[src/rtl/qam_mod_framer.sv]
// QAM-16 transmit framer: preamble + payload + zero tail, Gray-mapped I/Q, zero-stuffed to SPS samples/symbol.
// Registered outputs; counters always describe the sample currently presented on mod_i/mod_q.
module qam_mod_framer #(
    parameter int MOD_WIDTH    = 12,
    parameter int LEVEL        = 256,
    parameter int SPS          = 8,
    parameter int PREAMBLE_LEN = 16,
    parameter int TAIL_LEN     = 32
) (
    input  logic                        axi_clk,
    input  logic                        axi_rstn,
    input  logic [3:0]                  din,
    input  logic                        din_valid,
    input  logic                        din_last,
    output logic                        din_ready,
    output logic signed [MOD_WIDTH-1:0] mod_i,
    output logic signed [MOD_WIDTH-1:0] mod_q,
    output logic                        mod_valid,
    output logic                        busy,
    output logic                        underrun
);

    localparam int SAMP_W = (SPS > 1) ? $clog2(SPS) : 1;
    localparam int SYM_W  = (PREAMBLE_LEN > 1) ? $clog2(PREAMBLE_LEN) : 1;
    localparam int TAIL_W = (TAIL_LEN > 1) ? $clog2(TAIL_LEN) : 1;

    localparam logic [SAMP_W-1:0] SAMP_LAST = SAMP_W'(SPS - 1);
    localparam logic [SYM_W-1:0]  SYM_LAST  = SYM_W'(PREAMBLE_LEN - 1);
    localparam logic [TAIL_W-1:0] TAIL_LAST = TAIL_W'(TAIL_LEN - 1);

    localparam logic signed [MOD_WIDTH-1:0] LVL_P3 = MOD_WIDTH'(3 * LEVEL);
    localparam logic signed [MOD_WIDTH-1:0] LVL_P1 = MOD_WIDTH'(LEVEL);
    localparam logic signed [MOD_WIDTH-1:0] LVL_M1 = MOD_WIDTH'(-LEVEL);
    localparam logic signed [MOD_WIDTH-1:0] LVL_M3 = MOD_WIDTH'(-3 * LEVEL);

    typedef enum logic [1:0] {IDLE, PREAMBLE, PAYLOAD, TAIL} state_t;

    state_t                        state_q, state_d;
    logic [SAMP_W-1:0]             samp_cnt_q, samp_cnt_d;
    logic [SYM_W-1:0]              sym_cnt_q, sym_cnt_d;
    logic [TAIL_W-1:0]             tail_cnt_q, tail_cnt_d;
    logic                          last_seen_q, last_seen_d;
    logic                          din_ready_q, din_ready_d;
    logic signed [MOD_WIDTH-1:0]   mod_i_q, mod_i_d;
    logic signed [MOD_WIDTH-1:0]   mod_q_q, mod_q_d;
    logic                          mod_valid_q, mod_valid_d;
    logic                          busy_q, busy_d;
    logic                          underrun_q, underrun_d;
    logic                          take_slot;
    logic                          sym_end;
    logic                          accept;

    assign sym_end = (samp_cnt_q == SAMP_LAST);
    assign accept  = din_valid & din_ready_q;

    function automatic logic signed [MOD_WIDTH-1:0] gray_map(input logic [1:0] bits);
        case (bits)
            2'b00:   gray_map = LVL_M3;
            2'b01:   gray_map = LVL_M1;
            2'b11:   gray_map = LVL_P1;
            default: gray_map = LVL_P3;
        endcase
    endfunction

    always_comb begin
        state_d     = state_q;
        samp_cnt_d  = samp_cnt_q;
        sym_cnt_d   = sym_cnt_q;
        tail_cnt_d  = tail_cnt_q;
        last_seen_d = last_seen_q;
        mod_i_d     = '0;
        mod_q_d     = '0;
        mod_valid_d = 1'b0;
        underrun_d  = 1'b0;
        take_slot   = 1'b0;

        case (state_q)
            IDLE: begin
                if (din_valid) begin
                    state_d     = PREAMBLE;
                    samp_cnt_d  = '0;
                    sym_cnt_d   = '0;
                    tail_cnt_d  = '0;
                    last_seen_d = 1'b0;
                    mod_i_d     = LVL_P3;
                    mod_q_d     = LVL_P3;
                    mod_valid_d = 1'b1;
                end
            end
            PREAMBLE: begin
                mod_valid_d = 1'b1;
                if (!sym_end) begin
                    samp_cnt_d = samp_cnt_q + SAMP_W'(1);
                end else if (sym_cnt_q != SYM_LAST) begin
                    // Next preamble symbol index is sym_cnt_q+1: even -> 1010 (+3), odd -> 0000 (-3)
                    samp_cnt_d = '0;
                    sym_cnt_d  = sym_cnt_q + SYM_W'(1);
                    mod_i_d    = sym_cnt_q[0] ? LVL_P3 : LVL_M3;
                    mod_q_d    = sym_cnt_q[0] ? LVL_P3 : LVL_M3;
                end else begin
                    state_d   = PAYLOAD;
                    take_slot = 1'b1;
                end
            end
            PAYLOAD: begin
                mod_valid_d = 1'b1;
                if (!sym_end) begin
                    samp_cnt_d = samp_cnt_q + SAMP_W'(1);
                end else if (last_seen_q) begin
                    state_d    = TAIL;
                    samp_cnt_d = '0;
                    tail_cnt_d = '0;
                end else begin
                    take_slot = 1'b1;
                end
            end
            TAIL: begin
                if (tail_cnt_q != TAIL_LAST) begin
                    tail_cnt_d  = tail_cnt_q + TAIL_W'(1);
                    mod_valid_d = 1'b1;
                end else begin
                    state_d = IDLE;
                end
            end
            default: state_d = IDLE;
        endcase

        // A payload slot either carries the accepted symbol or becomes a zero symbol with an underrun flag
        if (take_slot) begin
            samp_cnt_d = '0;
            if (accept) begin
                mod_i_d     = gray_map(din[3:2]);
                mod_q_d     = gray_map(din[1:0]);
                last_seen_d = din_last;
            end else begin
                underrun_d = 1'b1;
            end
        end

        din_ready_d = ((state_d == PREAMBLE) && (sym_cnt_d == SYM_LAST) && (samp_cnt_d == SAMP_LAST)) ||
                      ((state_d == PAYLOAD) && (samp_cnt_d == SAMP_LAST) && !last_seen_d);
        busy_d      = (state_d != IDLE);
    end

    always_ff @(posedge axi_clk or negedge axi_rstn) begin
        if (!axi_rstn) begin
            state_q     <= IDLE;
            samp_cnt_q  <= '0;
            sym_cnt_q   <= '0;
            tail_cnt_q  <= '0;
            last_seen_q <= 1'b0;
            din_ready_q <= 1'b0;
            mod_i_q     <= '0;
            mod_q_q     <= '0;
            mod_valid_q <= 1'b0;
            busy_q      <= 1'b0;
            underrun_q  <= 1'b0;
        end else begin
            state_q     <= state_d;
            samp_cnt_q  <= samp_cnt_d;
            sym_cnt_q   <= sym_cnt_d;
            tail_cnt_q  <= tail_cnt_d;
            last_seen_q <= last_seen_d;
            din_ready_q <= din_ready_d;
            mod_i_q     <= mod_i_d;
            mod_q_q     <= mod_q_d;
            mod_valid_q <= mod_valid_d;
            busy_q      <= busy_d;
            underrun_q  <= underrun_d;
        end
    end

    assign din_ready = din_ready_q;
    assign mod_i     = mod_i_q;
    assign mod_q     = mod_q_q;
    assign mod_valid = mod_valid_q;
    assign busy      = busy_q;
    assign underrun  = underrun_q;

endmodule
[config.mk]
export PLATFORM = ihp-sg13g2
export DESIGN_NAME = qam_mod_framer
export DESIGN_NICKNAME = d
export VERILOG_FILES = /design/src/rtl/qam_mod_framer.sv
export SDC_FILE = /design/constraint.sdc
export NUM_CORES = 1
export LEC_CHECK = 0
export ABC_AREA = 1
export BUFFER_PORTS_ARGS = -buffer_cell sg13g2_buf_2
export CORE_MARGIN = 25
export CORE_UTILIZATION = 41
export DETAILED_ROUTE_END_ITERATION = 8
export PLACE_DENSITY = 0.71
export REMOVE_ABC_BUFFERS = 1
export SYNTH_ARGS = -nofsm -noshare
export SYNTH_HDL_FRONTEND = slang
export SYNTH_SLANG_ARGS = --single-unit
[constraint.sdc]
create_clock -name axi_clk -period 1.2 [get_ports axi_clk]
set_input_delay 0.24 -clock axi_clk [delete_from_list [all_inputs] [get_ports axi_clk]]
set_output_delay 0.24 -clock axi_clk [all_outputs]
set_load 0.05 [all_outputs]
# Yosys cells after proc, flatten, opt, wreduce, memory -nomap -nowiden
# Index checks and enable logic that the tools add are counted.
word_totals:
  ff_bits: 43
  in_bits: 8
  output_inout_bits: 28
  word_cells: 94
classes:
  addsub: 3
  n_eq_ne: 18
  mux: 48
  bitwise: 1
  n_reduce_logical: 13
op_table:
  columns: ["operator", "count"]
  rows:
  - ["2-to-1 mux 12 bit", 7]
  - ["one-hot mux 12 bit (3 select lines)", 2]
  - ["one-hot mux 12 bit (2 select lines)", 1]
  - ["2-to-1 mux 5 bit", 4]
  - ["2-to-1 mux 3 bit", 6]
  - ["one-hot mux 5 bit (3 select lines)", 1]
  - ["2-to-1 mux 1 bit", 12]
  - ["2-to-1 mux 2 bit", 6]
  - ["2-to-1 mux 4 bit", 3]
  - ["== test 2 bit (second input constant)", 5]
  - ["2-to-1 mux 10 bit", 1]
  - ["one-hot mux 3 bit (3 select lines)", 1]
  - ["== test 2 x 1 -> 1 bit (second input constant)", 4]
  - ["inequality test 2 bit (second input constant)", 4]
  - ["one-hot mux 2 bit (4 select lines)", 1]
  - ["one-hot mux 4 bit (2 select lines)", 1]
  - ["== test 3 bit (second input constant)", 2]
  - ["zero test 2 bit", 3]
  - ["adder 5 x 1 -> 5 bit (second input constant)", 1]
  - ["inequality test 5 bit (second input constant)", 1]
  - ["AND reduction 5 bit", 1]
  - ["adder 4 x 1 -> 4 bit (second input constant)", 1]
  - ["== test 4 bit (second input constant)", 1]
  - ["logical AND 1 bit", 4]
  - ["10 further kinds", 10]

# Longest topological paths before layout
# Gate-level depths: netlist (run 1).
logic_depth:
  depth_word: 9
  depth_mapped: 11
  depth_no_buf: 11

# Worst setup path before layout (run 1)
# No wires, ideal clock.
synth_timing:
  path_kind: "reg-to-reg"
  startpoint: "register samp_cnt_q[0]"
  endpoint: "register din_ready_q (netlist: din_ready)"
  setup_ns: 0.120
  arrival_time_ns: 0.915
  t_required_ns: 1.080
  slack_ns: 0.165
  stages_incl_launch_ff: 11
  path_buffers: 0
  period_less_slack_ns: 1.035
  cell_sequence: "dfrbpq_1 > nand3_1 > nor2_2 > nand2_2 > nand2_2 > nand2_2 > nand3_1 > nand2_2 > nand2_2 > nand2_1 > nor2_1"
synth_via:
  word_cells_on_any_way: 28
  classes_between: "add/sub (1); eq/ne (5); mux (16); reduce/logical (6)"
synth_lines:
  columns: ["item", "line", "rtl"]
  rows:
  - ["start: declaration", "39", "logic [SAMP_W-1:0] samp_cnt_q, samp_cnt_d;"]
  - ["start signal: assignment", "160", "samp_cnt_q <= samp_cnt_d;"]
  - ["== test 3 bit *", "53", "assign sym_end = (samp_cnt_q == SAMP_LAST);"]
  - ["2-to-1 mux 1 bit (on tied branches)", "107, 92", null]
  - ["one-hot mux 1 bit (2 select lines) *", "77", "case (state_q)"]
  - ["2-to-1 mux 1 bit *", "129", "if (take_slot) begin"]
  - ["net last_seen_d", "42", "logic last_seen_q, last_seen_d;"]
  - ["zero test 1 bit *", "141", "((state_d == PAYLOAD) && (samp_cnt_d == SAMP_LAST) && !last_seen_d);"]
  - ["logical AND 1 bit *", "141", null]
  - ["logical OR 1 bit *", "140", "din_ready_d = ((state_d == PREAMBLE) && (sym_cnt_d == SYM_LAST) && (samp_cnt_d == SAMP_LAST)) ||"]
  - ["net din_ready_d", "43", "logic din_ready_q, din_ready_d;"]
  - ["end signal: assignment", "164", "din_ready_q <= din_ready_d;"]
  - ["end: declaration", "43", null]
# Mark *: on every way through the listed nets, which the timed path passes. The rest lies on a longest branch.
# A chain may end at the register's enable or synchronous reset.

# Worst setup path in the final report (run 1)
layout_timing:
  startpoint: "register state_q[1]"
  endpoint: "register din_ready_q (netlist: din_ready)"
layout_via:
  elab_chain_len: 7
  word_cells_on_any_way: 28
  classes_between: "eq/ne (7); mux (14); reduce/logical (7)"
layout_rtl:
  columns: ["item", "line", "rtl"]
  rows:
  - ["start: declaration", "38", "state_t state_q, state_d;"]
  - ["start signal: assignment", "159", "state_q <= state_d;"]
  - ["zero test 2 bit", "77", null]
  - ["2-to-1 mux 1 bit", "77", null]
  - ["2-to-1 mux 1 bit", "131", "if (accept) begin"]
  - ["2-to-1 mux 1 bit *", "129", null]
  - ["net last_seen_d", "42", null]
  - ["zero test 1 bit *", "141", null]
  - ["logical AND 1 bit *", "141", null]
  - ["logical OR 1 bit *", "140", null]
  - ["net din_ready_d", "43", null]
# Marked as above.

==> results by group, run 1 <==
Synthesis
  – Synth area leaders: dfrbpq_1 50%, nand2_1 9.4%, nor2_1 7.5%
  – Area share of the largest cell type after synthesis: 0.5049
  – Yosys Warn Count: 1
  – Yosys cell types: 17
  – Synthesized flop and latch total: 23
  – Main flop type after synthesis: dfrbpq_1
  – Post-synthesis sequential area ratio: 0.5049
  – Syn avg cell area: 13.69 µm²
  – Syn Inst Count: 163
  – Synthesized area: 2232 µm²
  – Area leader, netlist: dfrbpq_1

Layout
  – Commonest non-fill, non-tap cell in the layout: nand2_1
  – Post-route cell area: 2671 µm²
  – Diodes inserted: 0
  – Share of layout cells above drive strength 1: 0.2330
  – Area of the multi-input gates: 905.4 µm²
  – Final core utilization: 0.5097
  – Fill count: 313
  – Synthesis-to-finish area growth: 19.67%
  – Final Net Count: 215
  – Commonest non-fill, non-tap cells in the layout: 26 x nand2_1, 22 x buf_1, 20 x dfrbpq_1, 20 x buf_2, 19 x inv_1
  – Register area: 1132 µm²

Critical path
  – Critical path launch point type: flop
  – WS Path Type: reg -> reg
  – Crit-path max FO: 4
  – Crit path capture type: flop
  – Critical path required time: 1270 ps
  – CP arrival: 1220 ps

Power and ir drop
  – Sequential share of power: 0.553
  – Pwr Density: 984.0 nW/µm²
  – Comb pwr share: 0.325
  – Int Pwr: 1.765 mW
  – Peak supply drop: 7.554 mV
  – P_leak: 172.1 nW
  – NetSw: 862.6 µW
  – Sw Ratio: 0.3282
  – Clock power frac: 0.122

GRT
  – Grt ovf: 0
  – Vias in the first global route: 1066
  – Largest net degree at the start of global routing: 9
  – Total GRT Usage: 0.03961
  – Initial antenna violation count: 0
  – First-pass GRT wire length: 6.825 mm

Detailed routing
  – Routed length on Metal4: 129 µm
  – DR WL/cell: 21.99 µm
  – Drt initial violations: 115
  – DR DRC count: 0
  – Via-to-Cell Ratio: 5.306
  – ANT nets after route: 0
  – DR pass1 iterations: 4
  – Routed length on Metal2: 2.164 mm
  – Metal3 wire len: 2.236 mm
  – Total routed wirelength: 4.530 mm
  – Routed vias: 1093

Die
  – Die W: 123.8 µm
  – Core area: 5240 µm²
  – Io pins: 36
  – Die area: 15320 µm²
  – Row count: 19
  – TAP cells: 0
  – Initial core utilization: 0.4259
  – Die Y: 123.8 µm

Clock network
  – CTS tree: built
  – CTS Root Cell: buf_4
  – Cts hold-fix bufs: 0
  – CTS Buf Count: 5
  – CTS Sinks: 23
  – Reg clk slew, reported paths: 40 ps
  – CTS max path bufs: 2
  – H-tree depth: 2
  – Worst-skew pair later-pin latency: 190 ps

Timing
  – Final TNS setup: 0 ps
  – Slew headroom: 0.9058
  – Minimum clock period: 1146 ps
  – Setup WS post-layout: 54.31 ps
  – Hold slack final: 200.7 ps
  – Slew of the pin with the lowest slew margin: 236.1 ps
  – Final Hold Viols: 0
  – Tcrit/Tclk final: 0.9547
  – Worst Skew: 3.707 ps
  – Max Freq: 0.8728 GHz
  – Max-fanout violation count: 0
  – Slew Limit Fails: 0
  – Setup Viol. Count Final: 0

Place
  – Number of I/O port buffers: 19
  – Pre-CTS WS: -2.579 ps
  – Gpl congestion: 0.5422
  – Hpwl dp: 3.563 mm
  – Placed Area: 2426 µm²

Run
  – Max_cap viols: 0

Status
  – Run status: complete, no violations

Min path
  – Worst min path class: in -> reg
-- final cells by class --
type | instances | area share
tie cells | 16 | 0.04348
repair buffers | 42 | 0.1277
multi-input cells | 101 | 0.3390
inverters | 18 | 0.03668
flip-flops and latches | 23 | 0.4239
clock inverters | 1 | 0.002038
clock buffers | 5 | 0.02717
-- per-stage QoR --
step / total power, mW / std cells
global route: 2.774 / 206
finish: 2.628 / 206
floorplan: 1.979 / 158
global placement: 2.190 / 185
CTS: 2.529 / 192
detailed placement: 2.209 / 185
-- flip-flops by register name, summed over array words and instances (netlist names) --
register,count
underrun,1
samp_cnt_q,3
state_q,2
last_seen_q,1
mod_q,3
mod_i,2
busy,1
din_ready,1
tail_cnt_q,5
sym_cnt_q,4
-- power by group through the flow --
stage	combinational (mW)	sequential (mW)	clock, mW
after detailed placement	0.759	1.45	0
after CTS	0.763	1.44	0.329
after global routing	0.940	1.47	0.360
final	0.854	1.45	0.320
after global placement	0.745	1.44	0
after floorplan	0.389	1.59	0
-- synth_stat cells, drive strengths merged (2+ instances only) --
| cell type | number |
|---|---|
| a21oi | 10 |
| buf | 20 |
| dfrbpq | 23 |
| inv | 18 |
| nand2 | 36 |
| nand3 | 8 |
| nor2 | 24 |
| nor3 | 2 |
| o21ai | 15 |
| xnor2 | 2 |
-- path summary, 6_finish.rpt --
| path | startpoint | end | slack [ps] | depth (start not counted) |
|---|---|---|---|---|
| worst max-delay path | state_q[1] | din_ready | 50 | 12 |
| worst min-delay path | din[3] | mod_i[10] | 200 | 2 |
| worst max register to register | state_q[1] | din_ready | 50 | 12 |
| worst min register to register | tail_cnt_q[4] | tail_cnt_q[4] | 290 | 2 |
| max in group asynchronous | axi_rstn | state_q[1] | 630 | 2 |
| min in group asynchronous | axi_rstn | mod_i[9] | 270 | 1 |
-- critical path, cell delays in order, from the launching register on --
cell and delay [ps]:
dfrbpq_1 200, inv_1 90, nand2_2 90, nor2_2 110, nand2_2 80, buf_1 90
nand2_2 50, nand2_2 60, nand3_1 50, nand2_2 60, nand2_2 30, nand2_1 70
nor2_1 50
-- cell families (layout without fill, tap and decap cells) --
logic type / Yosys count / count (layout) / share of synthesized area
AOI/OAI and AO/OA: 26 / 26 / 0.1065
xor gates and xnor gates: 2 / 2 / 0.01301
buffers and inverters: 38 / 66 / 0.1089
DFF: 23 / 23 / 0.5049
other: 1 / 16 / 0.003252
and+or+nand+nor: 73 / 73 / 0.2634
-- routing by layer --
layer / vias up / GRT usage / part of all wire
Metal4: 0 / 0 / 0.028
Metal1: 586 / - / -
Metal5: - / 0 / 0
Metal3: 32 / 0.07274 / 0.49
Metal2: 475 / 0.08690 / 0.48
-- timing repair --
item | CTS | global route
pin swaps | 1 | 7
setup buffers | 1 | 14
setup endpoints to repair | 1 | 8
gates resized for setup | 0 | 16
No activity file was read; power rests on OpenSTA's default activity.
==> inputs of run 2 (changes only) <==
--- a/config.mk
+++ b/config.mk
@@ -12,6 +12,7 @@
 export DETAILED_ROUTE_END_ITERATION = 8
 export PLACE_DENSITY = 0.71
 export REMOVE_ABC_BUFFERS = 1
+export SETUP_SLACK_MARGIN = 0.5
 export SYNTH_ARGS = -nofsm -noshare
 export SYNTH_HDL_FRONTEND = slang
 export SYNTH_SLANG_ARGS = --single-unit
==> run 2 against run 1 <==
Net effect:
- final cell count grew 11%
- fmax rose by 2.3%
- largest power group unchanged
- worst hold slack worse by 4.4 ps
- global-route usage rose by 0.53 points
- first-iteration DRC count up 6.1%
- critical path depth shrank 1
==> results by group, run 2 (synthesis gave the netlist of run 1 again) <==
Critical path
  – Crit Reg-Reg Startpoint: samp_cnt_q[1]
  – Critical path launch point type: flop
  – Crit path capture type: flop
  – Crit-path max FO: 4 (unchanged)
  – Worst R2R Setup Slack: 80 ps (+30 ps)
  – Worst r2r path cells: 11 (-1)
  – Crit path to: din_ready
  – CP startpoint: samp_cnt_q[1]
  – WS Path Type: reg -> reg
  – CP arrival: 1200 ps (-20 ps)
  – Critical path required time: 1280 ps (about the same)
  – R2R Path End: din_ready

Timing
  – Worst Skew: 1.767 ps (-1.940 ps)
  – Slew Limit Fails: 0 (unchanged)
  – Final Hold Viols: 0 (unchanged)
  – Tcrit/Tclk final: 0.9335 (-0.02119)
  – Minimum clock period: 1120 ps (-25.43 ps)
  – Max-fanout violation count: 0 (unchanged)
  – Final TNS setup: 0 ps (unchanged)
  – Setup Viol. Count Final: 0 (unchanged)
  – Max Freq: 0.8927 GHz (+2.3%)
  – Slew headroom: 0.9056 (about the same)
  – Hold slack final: 196.2 ps (-4.448 ps)
  – Unrepaired setup endpoints after global routing: yes
  – Slew of the pin with the lowest slew margin: 236.8 ps (+0.6807 ps)

Clock network
  – H-tree depth: 2 (unchanged)
  – CTS max path bufs: 2 (unchanged)
  – Worst-skew pair later-pin latency: 190 ps (about the same)
  – Cts hold-fix bufs: 0 (unchanged)
  – CTS Sinks: 23 (unchanged)
  – CTS Root Cell: buf_4
  – CTS Buf Count: 5 (unchanged)
  – CTS tree: built
  – Reg clk slew, reported paths: 40 ps (about the same)

Die
  – Initial core utilization: 0.4259 (unchanged)
  – Row count: 19 (unchanged)
  – Die Y: 123.8 µm (unchanged)
  – Die area: 15320 µm² (unchanged)
  – Core area: 5240 µm² (unchanged)
  – Io pins: 36 (unchanged)
  – Die W: 123.8 µm (unchanged)
  – TAP cells: 0 (unchanged)

Place
  – Gpl congestion: 0.5422 (unchanged)
  – Number of I/O port buffers: 19 (unchanged)
  – Hpwl dp: 3.563 mm (unchanged)

Detailed routing
  – Drt initial violations: 122 (+6.1%)
  – Routed vias: 1256 (+15%)
  – Routed length on Metal4: 372 µm (+190%)
  – DR pass1 iterations: 4 (unchanged)
  – Total routed wirelength: 5.317 mm (+17%)
  – Routed length on Metal2: 2.657 mm (+23%)
  – Via-to-Cell Ratio: 5.485 (+3.4%)
  – DR WL/cell: 23.22 µm (+5.6%)
  – Metal3 wire len: 2.287 mm (+2.3%)
  – DR DRC count: 0 (unchanged)
  – ANT nets after route: 0 (unchanged)

Min path
  – Worst min path class: in -> reg

Layout
  – Commonest non-fill, non-tap cells in the layout: 38 x buf_1, 18 x nand2_2, 18 x nand2_1
  – Final Net Count: 238 (+11%)
  – Largest register by flop count: tail_cnt_q
  – Final core utilization: 0.6001 (+0.09037)
  – Area of the multi-input gates: 979.8 µm² (+8.2%)
  – Max reg flops: 5 (unchanged)
  – Register area: 1154 µm² (+1.9%)
  – Biggest regs: tail_cnt_q (5), sym_cnt_q (4)
  – Synthesis-to-finish area growth: 40.89%
  – Share of layout cells above drive strength 1: 0.3843 (+0.1513)
  – Fill count: 271 (-13%)
  – Diodes inserted: 0 (unchanged)
  – Commonest non-fill, non-tap cell in the layout: buf_1

GRT
  – Initial antenna violation count: 0 (unchanged)
  – Largest net degree at the start of global routing: 9 (unchanged)
  – Vias in the first global route: 1181 (+11%)
  – Total GRT Usage: 0.04493 (+0.005324)
  – Grt ovf: 0 (unchanged)
  – First-pass GRT wire length: 7.740 mm (+13%)

Status
  – Run status: complete, no violations

Power and ir drop
  – Total Power: 2.969 mW (+13%)
  – Peak supply drop: 8.994 mV (+19%)
  – P_leak: 154.9 nW (-10%)
  – Pwr Density: 944.2 nW/µm² (-4.0%)

Run
  – Max_cap viols: 0 (unchanged)
run 2: cell types whose count changed in the layout (fill, tap and decap cells not counted), sizes merged:
cell  previous run  this run
buf             47        70
run 2: timing repair:
item / CTS / global route
resized for setup: 59 / 20
gates cloned: 0 / 0
pin swaps: 15 / 22
setup buffers: 25 / 13
setup endpoints to repair: 35 / 35
run 2: worst min path at each step:
stage | from | to | depth (start not counted)
floorplan | tail_cnt_q[4] | tail_cnt_q[4] | 2
global placement | tail_cnt_q[4] | tail_cnt_q[4] | 2
detailed placement | tail_cnt_q[4] | tail_cnt_q[4] | 2
CTS | din[3] | mod_i[10] | 2
global route | din[3] | mod_i[10] | 2
finish | din[3] | mod_i[10] | 2
run 2: through the flow:
step	cell area, µm²	cells	worst slack, ps
2_1_floorplan	2195	158	164.7
3_3_place_gp	2426	185	23.67
3_5_place_dp	2426	185	-2.579
4_1_cts	2985	216	133.8
5_1_grt	3144	229	5.344
6_report	3144	229	79.75
run 2: area by class of cell:
cell class / instances / share of cell area
Sequential cell: 23 / 0.3670
Clock inverter: 1 / 0.001731
Inverter: 18 / 0.03231
Tie cell: 16 / 0.03693
Timing Repair Buffer: 65 / 0.2274
Clock buffer: 5 / 0.02308
Multi-Input combinational cell: 101 / 0.3116
run 2: metal layers:
layer	track usage	up-vias	part of all wire
Metal1	-	633	-
Metal2	0.1098	554	0.50
Metal3	0.07388	69	0.43
Metal4	0	0	0.070
Metal5	0	-	0
run 2: critical path: stages (launching register included):
cell	delay, ps
dfrbpq_2	200
nand3_1	130
buf_2	120
nor2_2	100
buf_1	100
nand3b_1	100
nand2_2	50
nand2_2	60
nand2_2	40
nor2_2	40
nor2_2	40
nor2_1	30
run 2: power breakdown:
part           switching [mW]  internal [mW]  total, mW
Sequential              0.131           1.38       1.51
Combinational           0.675          0.460       1.14
Clock                   0.169          0.156      0.325
==> inputs of run 3 (changes only) <==
--- a/config.mk
+++ b/config.mk
@@ -7,10 +7,12 @@
 export LEC_CHECK = 0
 export ABC_AREA = 1
 export BUFFER_PORTS_ARGS = -buffer_cell sg13g2_buf_2
+export CELL_PAD_IN_SITES_DETAIL_PLACEMENT = 1
+export CELL_PAD_IN_SITES_GLOBAL_PLACEMENT = 1
 export CORE_MARGIN = 25
-export CORE_UTILIZATION = 41
+export CORE_UTILIZATION = 40
 export DETAILED_ROUTE_END_ITERATION = 8
-export PLACE_DENSITY = 0.71
+export PLACE_DENSITY = 0.87
 export REMOVE_ABC_BUFFERS = 1
 export SETUP_SLACK_MARGIN = 0.5
 export SYNTH_ARGS = -nofsm -noshare
==> run 3 against run 2 <==
Net effect:
- die area up 1.5%
- first-iteration DRC count down 1.6%
- critical path type unchanged
- worst setup slack worse by 69 ps
- critical path depth down 1
- critical endpoint unchanged
- largest cell class unchanged
- combinational power up 5%
- clock power up 3%
==> results by group, run 3 (synthesis gave the netlist of run 1 again) <==
GRT
  – First-pass GRT wire length: 8.805 mm (+14%)
  – Largest net degree at the start of global routing: 9 (unchanged)
  – Initial antenna violation count: 0 (unchanged)
  – Grt ovf: 0 (unchanged)
  – Total GRT Usage: 0.05273 (+0.007795)
  – Vias in the first global route: 1286 (+8.9%)

Min path
  – Hold path start: din[1]
  – Worst min path class: in -> reg
  – WHS Endpoint: mod_q[10]
  – Number of instances on the worst hold path: 2 (unchanged)

Die
  – Core area: 5309 µm² (+1.3%)
  – Die area: 15550 µm² (+1.5%)
  – Row count: 19 (unchanged)
  – Initial core utilization: 0.4204 (-0.005531)
  – TAP cells: 0 (unchanged)
  – Die W: 124.7 µm (+0.74%)
  – Io pins: 36 (unchanged)
  – Die Y: 124.7 µm (+0.74%)

Status
  – Run status: complete, no violations

Timing
  – Minimum clock period: 1189 ps (+69.04 ps)
  – Slew headroom: 0.9081 (+0.002545)
  – Setup Viol. Count Final: 0 (unchanged)
  – Tcrit/Tclk final: 0.9911 (+0.05753)
  – Final Hold Viols: 0 (unchanged)
  – Slew of the pin with the lowest slew margin: 230.4 ps (-6.381 ps)
  – Max Freq: 0.8408 GHz (-5.8%)
  – Slew Limit Fails: 0 (unchanged)
  – Final TNS setup: 0 ps (unchanged)
  – Max-fanout violation count: 0 (unchanged)
  – Unrepaired setup endpoints after global routing: yes
  – Worst Skew: 8.344 ps (+6.577 ps)
  – Hold slack final: 200.0 ps (+3.741 ps)

Clock network
  – CTS Sinks: 23 (unchanged)
  – Reg clk slew, reported paths: 50 ps (about the same)
  – Cts hold-fix bufs: 0 (unchanged)
  – Worst-skew pair later-pin latency: 200 ps (about the same)
  – CTS tree: built
  – CTS Root Cell: buf_4
  – CTS Buf Count: 5 (unchanged)
  – H-tree depth: 2 (unchanged)
  – CTS max path bufs: 2 (unchanged)

Place
  – Gpl congestion: 0.5659 (+4.4%)
  – Placed Area: 2433 µm² (+0.30%)
  – Hpwl dp: 3.941 mm (+11%)
  – Number of I/O port buffers: 19 (unchanged)
  – Placed instance count: 186 (+0.54%)

Power and ir drop
  – Peak supply drop: 7.478 mV (-17%)
  – Pwr Density: 964.1 nW/µm² (+2.1%)
  – Total Power: 3.044 mW (+2.5%)
  – P_leak: 133.9 nW (-14%)

Critical path
  – CP arrival: 1270 ps (+70 ps)
  – Crit-path max FO: 3 (-1)
  – Worst r2r path cells: 10 (-1)
  – Critical path launch point type: flop
  – Critical path required time: 1280 ps (about the same)
  – R2R Path End: din_ready
  – WS Path Type: reg -> reg
  – Crit path capture type: flop
  – Worst R2R Setup Slack: 10 ps (-70 ps)
  – Crit Reg-Reg Startpoint: tail_cnt_q[0]

Layout
  – Biggest regs: tail_cnt_q (5), sym_cnt_q (4)
  – Register area: 1152 µm² (-0.16%)
  – Diodes inserted: 0 (unchanged)
  – Post-route insts no fill: 226 (-1.3%)
  – Area of the multi-input gates: 996.1 µm² (+1.7%)
  – Largest register by flop count: tail_cnt_q
  – Post-route cell area: 3157 µm² (+0.40%)
  – Commonest non-fill, non-tap cells in the layout: 37 x buf_1, 22 x nand2_2, 16 x tielo
  – Final Net Count: 235 (-1.3%)
  – Share of layout cells above drive strength 1: 0.4071 (+0.02280)
  – Synthesis-to-finish area growth: 41.46%
  – Commonest non-fill, non-tap cell in the layout: buf_1
  – Max reg flops: 5 (unchanged)
  – Fill count: 361 (+33%)

Detailed routing
  – Drt initial violations: 120 (-1.6%)
  – Routed vias: 1331 (+6.0%)
  – Via-to-Cell Ratio: 5.889 (+7.4%)
  – Routed length on Metal4: 358 µm (-3.8%)
  – Routed length on Metal2: 3.722 mm (+40%)
  – Metal3 wire len: 2.700 mm (+18%)
  – DR WL/cell: 30.00 µm (+29%)
  – DR pass1 iterations: 4 (unchanged)
  – Total routed wirelength: 6.781 mm (+28%)
  – ANT nets after route: 0 (unchanged)
  – DR DRC count: 0 (unchanged)

Run
  – Max_cap viols: 0 (unchanged)
## run 3: changes by cell type in the layout (fill, tap and decap cells not counted), sizes merged
cell / delta
buf: -3
## run 3: layout make-up
class | count | area share
Tie cell | 16 | 0.03678
Sequential cell | 23 | 0.3649
Clock buffer | 5 | 0.02299
Timing Repair Buffer | 62 | 0.2230
Multi-Input combinational cell | 101 | 0.3155
Inverter | 18 | 0.03506
Clock inverter | 1 | 0.001724
## run 3: per-stage QoR
step | setup WS (ps) | utilization
global route | -114.7 | 0.5947
finish | 10.70 | 0.5947
floorplan | 164.7 | -
CTS | 91.66 | 0.5492
global placement | 40.71 | 0.4583
detailed placement | -12.70 | 0.4583
## run 3: how the worst max path moves through the flow
stage | startpoint | endpoint | cells after the start
5_1_grt | tail_cnt_q[0] | din_ready | 10
3_5_place_dp | samp_cnt_q[0] | din_ready | 10
4_1_cts | samp_cnt_q[0] | din_ready | 9
6_report | tail_cnt_q[0] | din_ready | 10
3_3_place_gp | samp_cnt_q[0] | din_ready | 10
2_1_floorplan | samp_cnt_q[0] | din_ready | 10
## run 3: where the power goes
group          switching, mW  total, mW  internal [mW]
Clock                  0.177      0.334          0.156
Combinational          0.749       1.20          0.452
Sequential             0.135       1.51           1.37
## run 3: timing repair
action | 4_1_cts | 5_1_grt
endpoints found under the setup margin | 35 | 35
endpoints found under the hold margin | 0 | 0
setup buffers | 17 | 17
pin swaps | 15 | 24
resized for setup | 60 | 26
## run 3: routing by layer
| metal | GRT usage | up-vias | part of all wire |
|---|---|---|---|
| Metal2 | 0.1388 | 650 | 0.55 |
| Metal1 | - | 627 | - |
| Metal3 | 0.07680 | 54 | 0.40 |
| Metal5 | 0 | - | 0 |
| Metal4 | 0.002966 | 0 | 0.053 |
## run 3: critical path, stage by stage, from the launching register on
cell and delay (ps):
dfrbpq_1 200, nand2_1 90, nor3_2 110, nand2_1 130, nand2_1 80, inv_1 70, nor2_2 100, nand3_1 100
nor2_2 100, nor2_2 40, nor2_2 50
